--- src/rtl/mem_pkg.sv ---
// Shared definitions for the two-port RAM access controller:
// access type codes, controller states, port identifiers and
// the alignment / read-data sizing helpers.
package mem_pkg;

    // Access type codes as seen on the RAM typeData pins
    localparam logic [1:0] BYTE = 2'b00;
    localparam logic [1:0] HALF = 2'b01;
    localparam logic [1:0] WORD = 2'b10;

    // Requester identifiers; also the bit index in the arbiter request vector
    localparam logic PORT_IF = 1'b0;
    localparam logic PORT_D  = 1'b1;

    // WAIT cycles allowed without moc before an access is aborted
    localparam int TIMEOUT_DEF = 16;

    typedef enum logic [2:0] {
        ST_IDLE    = 3'd0,
        ST_ISSUE   = 3'd1,
        ST_WAIT    = 3'd2,
        ST_RESP    = 3'd3,
        ST_RELEASE = 3'd4
    } state_t;

    // Alignment/legality of an access: only the two low address bits matter
    function automatic logic access_ok(input logic [1:0] typ, input logic [1:0] addr_lo);
        logic ok;
        case (typ)
            BYTE:    ok = 1'b1;
            HALF:    ok = (addr_lo[0] == 1'b0);
            WORD:    ok = (addr_lo == 2'b00);
            default: ok = 1'b0;
        endcase
        return ok;
    endfunction

    // Zero-extend the right-justified RAM output to the access size
    function automatic logic [31:0] size_rdata(input logic [1:0] typ, input logic [31:0] dout);
        logic [31:0] res;
        case (typ)
            BYTE:    res = {24'h000000, dout[7:0]};
            HALF:    res = {16'h0000, dout[15:0]};
            default: res = dout;
        endcase
        return res;
    endfunction

endpackage

--- src/rtl/mem_rr_arbiter.sv ---
// Two-way round-robin arbiter. Request bit PORT_IF is the fetch port,
// bit PORT_D the data port. The last-grant memory only moves when both
// ports contend, so a lone requester never steals the next tie.
module mem_rr_arbiter
    import mem_pkg::*;
(
    input  logic       clk,
    input  logic       rst_n,
    input  logic [1:0] i_req,
    input  logic       i_advance,
    output logic [1:0] o_grant
);

    logic r_last_grant;

    // Pick a requester; on a tie favour the port that did not win last time
    always_comb begin
        o_grant = 2'b00;
        case (i_req)
            2'b01:   o_grant = 2'b01;
            2'b10:   o_grant = 2'b10;
            2'b11:   o_grant = (r_last_grant == PORT_D) ? 2'b01 : 2'b10;
            default: o_grant = 2'b00;
        endcase
    end

    // Remember the winner of each contended grant
    always_ff @(posedge clk or negedge rst_n) begin
        if (!rst_n) begin
            r_last_grant <= PORT_D;
        end else if (i_advance && (i_req == 2'b11)) begin
            r_last_grant <= o_grant[1] ? PORT_D : PORT_IF;
        end else begin
            r_last_grant <= r_last_grant;
        end
    end

endmodule

--- src/rtl/mem_access_ctrl.sv ---
// Two-port (fetch / data) controller in front of a 256-byte RAM with an
// mv/moc handshake. Arbitrates, checks alignment, sequences the handshake
// with a timeout and returns a one-cycle ready/err with sized read data.
module mem_access_ctrl
    import mem_pkg::*;
#(
    parameter int ADDR_W  = 8,
    parameter int DATA_W  = 32,
    parameter int TIMEOUT = TIMEOUT_DEF
)(
    input  logic              clk,
    input  logic              rst_n,
    input  logic              if_req,
    input  logic [ADDR_W-1:0] if_addr,
    output logic              if_ready,
    output logic [DATA_W-1:0] if_rdata,
    output logic              if_err,
    input  logic              d_req,
    input  logic              d_rw,
    input  logic [1:0]        d_type,
    input  logic [ADDR_W-1:0] d_addr,
    input  logic [DATA_W-1:0] d_wdata,
    output logic              d_ready,
    output logic [DATA_W-1:0] d_rdata,
    output logic              d_err,
    output logic              mem_mv,
    output logic              mem_rw,
    output logic [ADDR_W-1:0] mem_addr,
    output logic [1:0]        mem_type,
    output logic [DATA_W-1:0] mem_din,
    input  logic [DATA_W-1:0] mem_dout,
    input  logic              mem_moc,
    output logic              busy
);

    localparam int CNT_W = $clog2(TIMEOUT + 1);

    state_t             r_state;
    logic               r_port;
    logic               r_touched;
    logic               r_busy;
    logic [CNT_W-1:0]   r_cnt;

    logic [1:0]         w_grant;
    logic               w_sel_port;
    logic               w_sel_rw;
    logic [1:0]         w_sel_type;
    logic [ADDR_W-1:0]  w_sel_addr;
    logic [DATA_W-1:0]  w_sel_wdata;
    logic               w_sel_ok;
    logic [DATA_W-1:0]  w_rd_sized;

    mem_rr_arbiter u_arb (
        .clk       (clk),
        .rst_n     (rst_n),
        .i_req     ({d_req, if_req}),
        .i_advance (r_state == ST_IDLE),
        .o_grant   (w_grant)
    );

    // Access attributes of the granted port; fetch is always a word read
    always_comb begin
        w_sel_port  = PORT_IF;
        w_sel_rw    = 1'b1;
        w_sel_type  = WORD;
        w_sel_addr  = if_addr;
        w_sel_wdata = {DATA_W{1'b0}};
        if (w_grant[1]) begin
            w_sel_port  = PORT_D;
            w_sel_rw    = d_rw;
            w_sel_type  = d_type;
            w_sel_addr  = d_addr;
            w_sel_wdata = d_wdata;
        end else begin
            w_sel_port  = PORT_IF;
        end
    end

    assign w_sel_ok   = access_ok(w_sel_type, w_sel_addr[1:0]);
    assign w_rd_sized = size_rdata(mem_type, mem_dout);
    assign busy       = r_busy;

    // Access sequencer: state, RAM-side outputs and requester responses
    always_ff @(posedge clk or negedge rst_n) begin
        if (!rst_n) begin
            r_state   <= ST_IDLE;
            r_port    <= PORT_IF;
            r_touched <= 1'b0;
            r_busy    <= 1'b0;
            r_cnt     <= {CNT_W{1'b0}};
            mem_mv    <= 1'b0;
            mem_rw    <= 1'b1;
            mem_addr  <= {ADDR_W{1'b0}};
            mem_type  <= 2'b00;
            mem_din   <= {DATA_W{1'b0}};
            if_ready  <= 1'b0;
            if_err    <= 1'b0;
            if_rdata  <= {DATA_W{1'b0}};
            d_ready   <= 1'b0;
            d_err     <= 1'b0;
            d_rdata   <= {DATA_W{1'b0}};
        end else begin
            case (r_state)
                ST_IDLE: begin
                    if (w_grant != 2'b00) begin
                        r_port <= w_sel_port;
                        r_busy <= 1'b1;
                        if (w_sel_ok) begin
                            // Setup values go out now so they are stable a cycle before mv
                            r_state   <= ST_ISSUE;
                            r_touched <= 1'b1;
                            mem_rw    <= w_sel_rw;
                            mem_addr  <= w_sel_addr;
                            mem_type  <= w_sel_type;
                            mem_din   <= w_sel_wdata;
                        end else begin
                            // Rejected access: answer with err, RAM pins untouched
                            r_state   <= ST_RESP;
                            r_touched <= 1'b0;
                            if (w_sel_port == PORT_D) begin
                                d_ready <= 1'b1;
                                d_err   <= 1'b1;
                            end else begin
                                if_ready <= 1'b1;
                                if_err   <= 1'b1;
                            end
                        end
                    end else begin
                        r_state <= ST_IDLE;
                    end
                end
                ST_ISSUE: begin
                    r_cnt   <= {CNT_W{1'b0}};
                    mem_mv  <= 1'b1;
                    r_state <= ST_WAIT;
                end
                ST_WAIT: begin
                    if (mem_moc) begin
                        mem_mv  <= 1'b0;
                        r_state <= ST_RESP;
                        if (r_port == PORT_D) begin
                            d_ready <= 1'b1;
                            d_rdata <= mem_rw ? w_rd_sized : {DATA_W{1'b0}};
                        end else begin
                            if_ready <= 1'b1;
                            if_rdata <= w_rd_sized;
                        end
                    end else if (r_cnt == CNT_W'(TIMEOUT - 1)) begin
                        mem_mv  <= 1'b0;
                        r_state <= ST_RESP;
                        if (r_port == PORT_D) begin
                            d_ready <= 1'b1;
                            d_err   <= 1'b1;
                        end else begin
                            if_ready <= 1'b1;
                            if_err   <= 1'b1;
                        end
                    end else begin
                        r_cnt <= r_cnt + CNT_W'(1);
                    end
                end
                ST_RESP: begin
                    if_ready <= 1'b0;
                    if_err   <= 1'b0;
                    if_rdata <= {DATA_W{1'b0}};
                    d_ready  <= 1'b0;
                    d_err    <= 1'b0;
                    d_rdata  <= {DATA_W{1'b0}};
                    if (r_touched) begin
                        r_state <= ST_RELEASE;
                    end else begin
                        r_state <= ST_IDLE;
                        r_busy  <= 1'b0;
                    end
                end
                ST_RELEASE: begin
                    // RAM must drop moc before the next access may start
                    if (!mem_moc) begin
                        r_state <= ST_IDLE;
                        r_busy  <= 1'b0;
                    end else begin
                        r_state <= ST_RELEASE;
                    end
                end
                default: begin
                    r_state <= ST_IDLE;
                    r_busy  <= 1'b0;
                    mem_mv  <= 1'b0;
                end
            endcase
        end
    end

endmodule

--- config.mk ---
export PLATFORM = asap7
export DESIGN_NAME = mem_access_ctrl
export DESIGN_NICKNAME = d
export VERILOG_FILES = /design/src/rtl/mem_pkg.sv /design/src/rtl/mem_rr_arbiter.sv /design/src/rtl/mem_access_ctrl.sv
export SDC_FILE = /design/constraint.sdc
export NUM_CORES = 1
export LEC_CHECK = 0
export BUFFER_PORTS_ARGS = -buffer_cell BUFx2_ASAP7_75t_R
export CORE_ASPECT_RATIO = 0.75
export CORE_MARGIN = 1.2
export CORE_UTILIZATION = 59
export CORNER = WC
export CTS_BUF_LIST = BUFx4_ASAP7_75t_R BUFx8_ASAP7_75t_R
export DETAILED_ROUTE_END_ITERATION = 16
export PLACE_DENSITY = 0.9
export SKIP_CTS_REPAIR_TIMING = 1
export SYNTH_ARGS = -nofsm -noshare
export SYNTH_HDL_FRONTEND = slang
export SYNTH_SLANG_ARGS = --single-unit
--- constraint.sdc ---
# times in ps, capacitances in fF
create_clock -name clk -period 630 [get_ports clk]
set_input_delay 31.5 -clock clk [delete_from_list [all_inputs] [get_ports clk]]
set_output_delay 31.5 -clock clk [all_outputs]
set_load 10 [all_outputs]
==> metrics.yaml, run 1 <==
logic_synthesis:
  netlist_area_um2: 86.5
  yosys.area_share.simple_pct: 14.3
  synthAdderAreaFrac_pct: 0
  synth_comb_area_leader: "compound AO/OA/AOI/OAI gates"
  seq_area_frac_synth_pct: 54.3
  yosysWarningCount: 1
  netlist.top_cell.by_area: "DFFASRHQNx1"
  synthCells: 607
  ys_seq_elements: 124
  syn_area_per_cell_um2: 0.143
  yosysTopAreaCellShare_pct: 54.3
  synth-compound-area-share_pct: 19.5
  synth.distinct_cells: 33
  synthTopCellsByArea: "DFFASRHQNx1, INVx1, AO21x1"
  synth_xor_area_share_pct: 0.185
placement:
  gp_congestion: 0.563
  post-place-ws_ps: 120
  port_buffers: 200
  hpwl_mm: 1.48
clock_tree:
  clk_path_buf_depth: 2
  cts.sinks: 124
  clockRootBuffer: "BUFx4"
  numCtsBuffers: 17
  clk_pin_slew_ps: 24
  clk_latency_ps: 113
  ctsHtreeMaxLevel: 4
  cts_tree: "done"
worst_setup_path:
  crit_path_max_fanout: 44
  arrival_ps: 616
  startpoint_type: "flop"
  path_class: "reg2reg"
  r2r_slack_ps: 93
  cp.required_ps: 708
  crit_path_end_kind: "flop"
die:
  io_pins: 201
  dieArea_um2: 211
  core_area_um2: 143
  rows: 38
  die_w_um: 16.4
  start_util_pct: 60.5
  die_h_um: 12.9
timing:
  slew_viol_final: 0
  whs_ps: 5.63
  tightest_slew_ps: 260
  hold_viol: 0
  period_minus_slack_ps: 537
  grt_setup_unrepaired: "no"
  layout_setup_ws_ps: 92.6
  setup_viol: 0
  fmax_mhz: 1860
  finClkSkew_ps: 6.82
  fin_crit_sh_pct: 85.3
  fin_tns_setup_ps: 0
  maxSlewHeadroom_pct: 18.7
drt:
  routed.top_layer: "M7"
  remaining_drc_errors: 0
  drt-m2-wl_um: 742
  wirelength_mm: 2.57
  ant_nets: 0
  route.m3.wl_mm: 1.30
  post_drt_wl_per_cell_um: 2.15
  vias: 8067
  drt-initial-drc-count: 189
  via_per_inst: 6.73
  dr_wl_m4_um: 384
  drt_first_pass_iters: 4
min_path:
  hp-class: "in2reg"
global_route:
  grt_max_degree: 69
  grtUsageTotal_pct: 11.7
  grt-ovfl-total: 0
  grt_pass1_wl_mm: 3.15
  grt_pass1_vias: 6255
cells_and_area:
  antenna_cells: 0
  area_growth_pct: 44.1
  nets: 1200
  fin_util_pct: 87.2
  layout-drive-gt1-share_pct: 44.3
flow_run:
  drv_cap: 0
power:
  totalPowerFinal_mw: 1.10
  p_leak_nw: 1270
  ir_worst_vdd_mv: 4.34
  cellPowerDensity_nw_per_um2: 8800
run_status:
  status: "completed"
[cell usage after synthesis, drive strengths merged]
cell type and count:
AND2 24, AND3 14, AND4 2, AO21 56, AO211 2, AO22 24, AO221 1, AO32 3
AO33 1, AOI21 2, AOI22 3, BUF 35, DFFASRHQN 124, INV 160, NAND2 5, NOR2 35
OA21 21, OA211 7, OAI21 35, OR2 4, OR3 3, OR4 44, TIEHI 1, XNOR2 1
[kinds of logic (layout without fill, tap and decap cells)]
| logic type | Yosys count | after routing |
|---|---|---|
| buffers and inverters | 195 | 588 |
| AO/OA/AOI/OAI | 155 | 155 |
| AND/OR/NAND/NOR | 131 | 131 |
| flip-flops | 124 | 124 |
| other | 1 | 124 |
| XOR/XNOR | 1 | 1 |
[layout by cell type, fill, tap and decap left out, drive strengths merged, types with 4 or more instances in the layout]
master / n
AND3: 14
NOR2: 35
AO22: 24
OA211: 7
BUF: 421
OA21: 21
TIEHI: 124
OR2: 4
AO21: 56
DFFASRHQN: 124
AND2: 24
OAI21: 35
OR4: 44
NAND2: 5
INV: 167
[worst paths after layout]
check | start | to | cells after the start
worst max register to register | r_state[0] | mem_din[30] | 5
worst min-delay path | mem_dout[20] | if_rdata[20] | 4
max in group asynchronous | rst_n | if_rdata[2] | 5
min in group asynchronous | rst_n | u_arb.r_last_grant | 5
worst min register to register | mem_din[9] | mem_din[9] | 1
worst max-delay path | r_state[0] | mem_din[30] | 5
[power breakdown]
group          leakage (nW)  switching [mW]  internal (mW)  total (mW)
sequential              269          0.0426          0.257       0.300
combinational           921           0.428          0.206       0.635
clock                  79.0          0.0676         0.0951       0.163
total                  1270           0.538          0.558        1.10
[critical path, cell delays in order (launching register included)]
cell and delay [ps]:
DFFASRHQNx1 135, AND3x2 91, OAI21x1 40, BUFx2 110, OR4x1 92, OAI21x1 18
[final cells by class]
class                           count  area (um^2)
Fill cell                         521         18.3
Tap cell                           76         2.22
Clock buffer                       23         3.88
Inverter                          160         7.01
Clock inverter                      7        0.467
Multi-Input combinational cell    287         29.4
Tie cell                          124         5.42
Timing Repair Buffer              398         29.2
Sequential cell                   124         47.0
[through the flow]
step | cell area [um^2] | instances
2_1_floorplan | 91.9 | 730
3_3_place_gp | 107 | 983
3_5_place_dp | 107 | 983
4_1_cts | 111 | 1013
5_1_grt | 125 | 1199
6_report | 125 | 1199
[state kept, by name, indices dropped and copies added (netlist names), 2 cells and up]
register and flops:
d_rdata 32, if_rdata 32, mem_addr 8, mem_din 32
mem_type 2, r_cnt 5, r_state 3
[metal layers]
| metal | up-vias | track usage, % |
|---|---|---|
| M7 | - | 0 |
| M6 | 6 | 0 |
| M5 | 6 | 4.93 |
| M4 | 165 | 3.70 |
| M3 | 897 | 22.3 |
| M2 | 4162 | 26.9 |
| M1 | 2831 | - |
Note: power is estimated with default switching activity, not from simulation.
==> run 2: changes to the inputs <==
--- a/config.mk
+++ b/config.mk
@@ -8,11 +8,11 @@
 export BUFFER_PORTS_ARGS = -buffer_cell BUFx2_ASAP7_75t_R
 export CORE_ASPECT_RATIO = 0.75
 export CORE_MARGIN = 1.2
-export CORE_UTILIZATION = 59
+export CORE_UTILIZATION = 54
 export CORNER = WC
 export CTS_BUF_LIST = BUFx4_ASAP7_75t_R BUFx8_ASAP7_75t_R
 export DETAILED_ROUTE_END_ITERATION = 16
-export PLACE_DENSITY = 0.9
+export PLACE_DENSITY = 0.83
 export SKIP_CTS_REPAIR_TIMING = 1
 export SYNTH_ARGS = -nofsm -noshare
 export SYNTH_HDL_FRONTEND = slang
==> constraint.sdc (replaced) <==
# times in ps, capacitances in fF
create_clock -name clk -period 540 [get_ports clk]
set_input_delay 27 -clock clk [delete_from_list [all_inputs] [get_ports clk]]
set_output_delay 27 -clock clk [all_outputs]
set_load 10 [all_outputs]
==> metrics.yaml, run 2 (synthesis gave the netlist of run 1 again) <==
drt:
  post_drt_wl_per_cell_um: 1.97
  drt_first_pass_iters: 4
  drt-m2-wl_um: 711
  dr_wl_m4_um: 334
  wirelength_mm: 2.41
  remaining_drc_errors: 0
  ant_nets: 0
  drt-initial-drc-count: 150
  vias: 7914
  via_per_inst: 6.49
  route.m3.wl_mm: 1.21
placement:
  gp_congestion: 0.550
  post-place-ws_ps: 77.9
  place_area_um2: 107
  port_buffers: 200
  placed_cells: 990
  hpwl_mm: 1.48
die:
  die_w_um: 17.0
  core_area_um2: 157
  io_pins: 201
  die_h_um: 13.4
  start_util_pct: 55.2
  dieArea_um2: 227
  rows: 40
cells_and_area:
  final_cells: 1220
  antenna_cells: 0
  area_growth_pct: 45.9
  layout-drive-gt1-share_pct: 45.2
  layout_commonest_cell: "BUFx2"
  nets: 1215
  top_regs: "d_rdata (32), if_rdata (32), mem_din (32)"
  design_area_um2: 126
  final_cell_mix: "BUFx2, INVx1, DFFASRHQNx1, TIEHIx1, AO21x1"
power:
  totalPowerFinal_mw: 1.28
  ir_worst_vdd_mv: 5.23
  cellPowerDensity_nw_per_um2: 10200
  p_leak_nw: 1300
timing:
  finClkSkew_ps: 6.95
  slew_viol_final: 0
  tightest_slew_ps: 171
  maxSlewHeadroom_pct: 46.5
  fin_crit_sh_pct: 88.0
  fmax_mhz: 2110
  setup_viol: 0
  hold_viol: 0
  grt_setup_unrepaired: "no"
  period_minus_slack_ps: 475
  layout_setup_ws_ps: 65.0
  fin_tns_setup_ps: 0
worst_setup_path:
  cp.required_ps: 617
  startpoint_type: "flop"
  crit_path_end_kind: "flop"
  crit_path_max_fanout: 44
  arrival_ps: 552
  path_class: "reg2reg"
clock_tree:
  clockRootBuffer: "BUFx4"
  clk_path_buf_depth: 2
  cts_tree: "done"
  cts.sinks: 124
  ctsHtreeMaxLevel: 4
  clk_pin_slew_ps: 23
  clk_latency_ps: 113
  numCtsBuffers: 17
global_route:
  grt_pass1_wl_mm: 3.12
  grt_pass1_vias: 6132
  grt-ovfl-total: 0
  grt_max_degree: 65
  grtUsageTotal_pct: 10.7
min_path:
  hp-class: "in2reg"
flow_run:
  drv_cap: 0
run_status:
  status: "completed"
-- run 2: changes by cell type in the layout (fill, tap and decap cells not counted) --
cell,previous run,this run
BUFx8,22,21
BUFx5,1,2
BUFx6f,1,3
BUFx2,394,403
INVx4,1,4
INVx5,0,1
BUFx3,1,4
INVx2,5,4
-- run 2: power by group --
part / internal, mW / switching (mW)
sequential: 0.300 / 0.0453
combinational: 0.248 / 0.496
clock: 0.109 / 0.0839
-- run 2: final timing paths --
| check | from | depth (start not counted) | slack, ps | to |
|---|---|---|---|---|
| max in group asynchronous | rst_n | 5 | 445 | mem_din[3] |
| max | r_state[1] | 5 | 65 | mem_din[18] |
| min | d_rw | 4 | 7 | mem_rw |
| min reg2reg | mem_din[11] | 1 | 82 | mem_din[11] |
| min in group asynchronous | rst_n | 5 | 14 | u_arb.r_last_grant |
| max reg2reg | r_state[1] | 5 | 65 | mem_din[18] |
-- run 2: critical path, cell delays in order (launching register included) --
cell         delay [ps]
DFFASRHQNx1         127
AND3x2               83
OAI21x1              39
BUFx3                82
OR4x1                82
OAI21x1              19
-- run 2: final cells by class --
class                           instances  area [um^2]
Multi-Input combinational cell        287         29.4
Tie cell                              124         5.42
Fill cell                             669         30.6
Clock buffer                           22         3.70
Clock inverter                         10        0.773
Tap cell                               80         2.33
Inverter                              160         7.01
Timing Repair Buffer                  413         30.6
Sequential cell                       124         47.0
-- run 2: per-layer routing --
metal | global-route usage [%] | part of all wire [%]
M2 | 25.0 | 30
M3 | 19.7 | 50
M4 | 4.26 | 14
M5 | 4.54 | 6.0
M6 | 0 | 0
M7 | 0 | 0
-- run 2: metrics by stage --
step | util, % | hold slack (ps)
after floorplan | - | -15.8
after global placement | 68.4 | 63.6
after detailed placement | 68.4 | 63.9
after CTS | 71.2 | -59.6
after global routing | 80.5 | 0.849
final | 80.5 | 7.03
==> run 3: changes to the inputs <==
--- a/config.mk
+++ b/config.mk
@@ -8,11 +8,12 @@
 export BUFFER_PORTS_ARGS = -buffer_cell BUFx2_ASAP7_75t_R
 export CORE_ASPECT_RATIO = 0.75
 export CORE_MARGIN = 1.2
-export CORE_UTILIZATION = 54
+export CORE_UTILIZATION = 59
 export CORNER = WC
 export CTS_BUF_LIST = BUFx4_ASAP7_75t_R BUFx8_ASAP7_75t_R
+export CTS_CLUSTER_SIZE = 30
 export DETAILED_ROUTE_END_ITERATION = 16
-export PLACE_DENSITY = 0.83
+export PLACE_DENSITY = 0.9
 export SKIP_CTS_REPAIR_TIMING = 1
 export SYNTH_ARGS = -nofsm -noshare
 export SYNTH_HDL_FRONTEND = slang
==> constraint.sdc (replaced) <==
# times in ps, capacitances in fF
create_clock -name clk -period 580 [get_ports clk]
set_input_delay 29 -clock clk [delete_from_list [all_inputs] [get_ports clk]]
set_output_delay 29 -clock clk [all_outputs]
set_load 10 [all_outputs]
==> metrics.yaml, run 3 (synthesis gave the netlist of run 1 again) <==
run_status:
  status: "completed"
drt:
  post_drt_wl_per_cell_um: 2.15
  remaining_drc_errors: 0
  ant_nets: 0
  wirelength_mm: 2.61
  vias: 8099
  drt-initial-drc-count: 190
  via_per_inst: 6.68
  drt_first_pass_iters: 4
power:
  totalPowerFinal_mw: 1.19
  cellPowerDensity_nw_per_um2: 9510
  p_leak_nw: 1280
  ir_worst_vdd_mv: 4.12
timing:
  finClkSkew_ps: 6.58
  layout_setup_ws_ps: 67.5
  grt_setup_unrepaired: "no"
  fmax_mhz: 1950
  whs_ps: 8.69
  tightest_slew_ps: 257
  maxSlewHeadroom_pct: 19.6
  hold_viol: 0
  period_minus_slack_ps: 512
  setup_viol: 0
  slew_viol_final: 0
  fin_tns_setup_ps: 0
  fin_crit_sh_pct: 88.4
cells_and_area:
  fill_cells: 514
  regArea_um2: 47.0
  multi_input_area_um2: 29.4
  layout_commonest_cell: "BUFx2"
  final_cell_mix: "BUFx2, INVx1, DFFASRHQNx1, TIEHIx1, AO21x1"
  layout-drive-gt1-share_pct: 45.0
  area_growth_pct: 45.0
  design_area_um2: 125
  nets: 1212
  top_regs: "d_rdata (32), if_rdata (32), mem_din (32)"
  antenna_cells: 0
min_path:
  hp-class: "in2reg"
  holdPathStages: 4
placement:
  place_area_um2: 107
  post-place-ws_ps: 100
  hpwl_mm: 1.49
  port_buffers: 200
  gp_congestion: 0.562
worst_setup_path:
  path_class: "reg2reg"
  startpoint_type: "flop"
  cp.required_ps: 663
  worst_r2r_path_depth: 7
  crit_path_end_kind: "flop"
  crit_path_max_fanout: 16
  r2r_slack_ps: 68
  arrival_ps: 595
die:
  io_pins: 201
  dieArea_um2: 211
  rows: 38
  die_h_um: 12.9
  die_w_um: 16.4
  core_area_um2: 143
  start_util_pct: 60.5
global_route:
  grt_pass1_wl_mm: 3.12
  grt_pass1_vias: 6282
  grtUsageTotal_pct: 11.6
  grt-ovfl-total: 0
  grt_max_degree: 69
clock_tree:
  clockRootBuffer: "BUFx4"
  ctsHtreeMaxLevel: 4
  numCtsBuffers: 17
  cts_tree: "done"
  cts.sinks: 124
  clk_path_buf_depth: 2
  clk_pin_slew_ps: 23
  clk_latency_ps: 113
flow_run:
  drv_cap: 0
## run 3: final timing paths
kind / startpoint / endpoint
worst max-delay path: r_state[1] / if_rdata[21]
worst min-delay path: mem_dout[28] / d_rdata[28]
worst max register to register: r_state[1] / if_rdata[21]
worst min register to register: mem_din[9] / mem_din[9]
max in group asynchronous: rst_n / mem_din[9]
min in group asynchronous: rst_n / mem_rw
## run 3: worst max-delay path: stages (launching register included)
cell and delay [ps]:
DFFASRHQNx1 93, BUFx2 52, INVx2 24, NAND2x1 26
AOI21x1 70, AND3x1 121, AO22x1 59, BUFx2 31
## run 3: layout make-up
cell class	count	share of cell area (%)
flip-flops and latches	124	37.5
multi-input cells	287	23.4
clock inverters	12	0.697
clock buffers	19	2.59
repair buffers	410	24.1
inverters	160	5.59
tie cells	124	4.32
well taps	76	1.77
## run 3: through the flow
step | utilization, % | cells
2_1_floorplan | - | 730
3_3_place_gp | 74.8 | 984
3_5_place_dp | 74.8 | 984
4_1_cts | 77.7 | 1015
5_1_grt | 87.8 | 1212
6_report | 87.8 | 1212
## run 3: power by group
part	internal, mW	total [mW]	leakage [nW]	switching, mW
Sequential	0.279	0.322	269	0.0429
Clock	0.0908	0.169	73.8	0.0785
Combinational	0.231	0.703	940	0.471
Total	0.601	1.19	1280	0.592
## run 3: metal layers
| metal | wire length, um | vias to the layer above | global-route usage, % |
|---|---|---|---|
| M5 | 131 | 2 | 4.91 |
| M2 | 722 | 4128 | 26.1 |
| M6 | 0 | 2 | 0 |
| M3 | 1330 | 941 | 22.0 |
| M1 | - | 2856 | - |
| M7 | 3 | - | 0 |
| M4 | 423 | 170 | 4.31 |
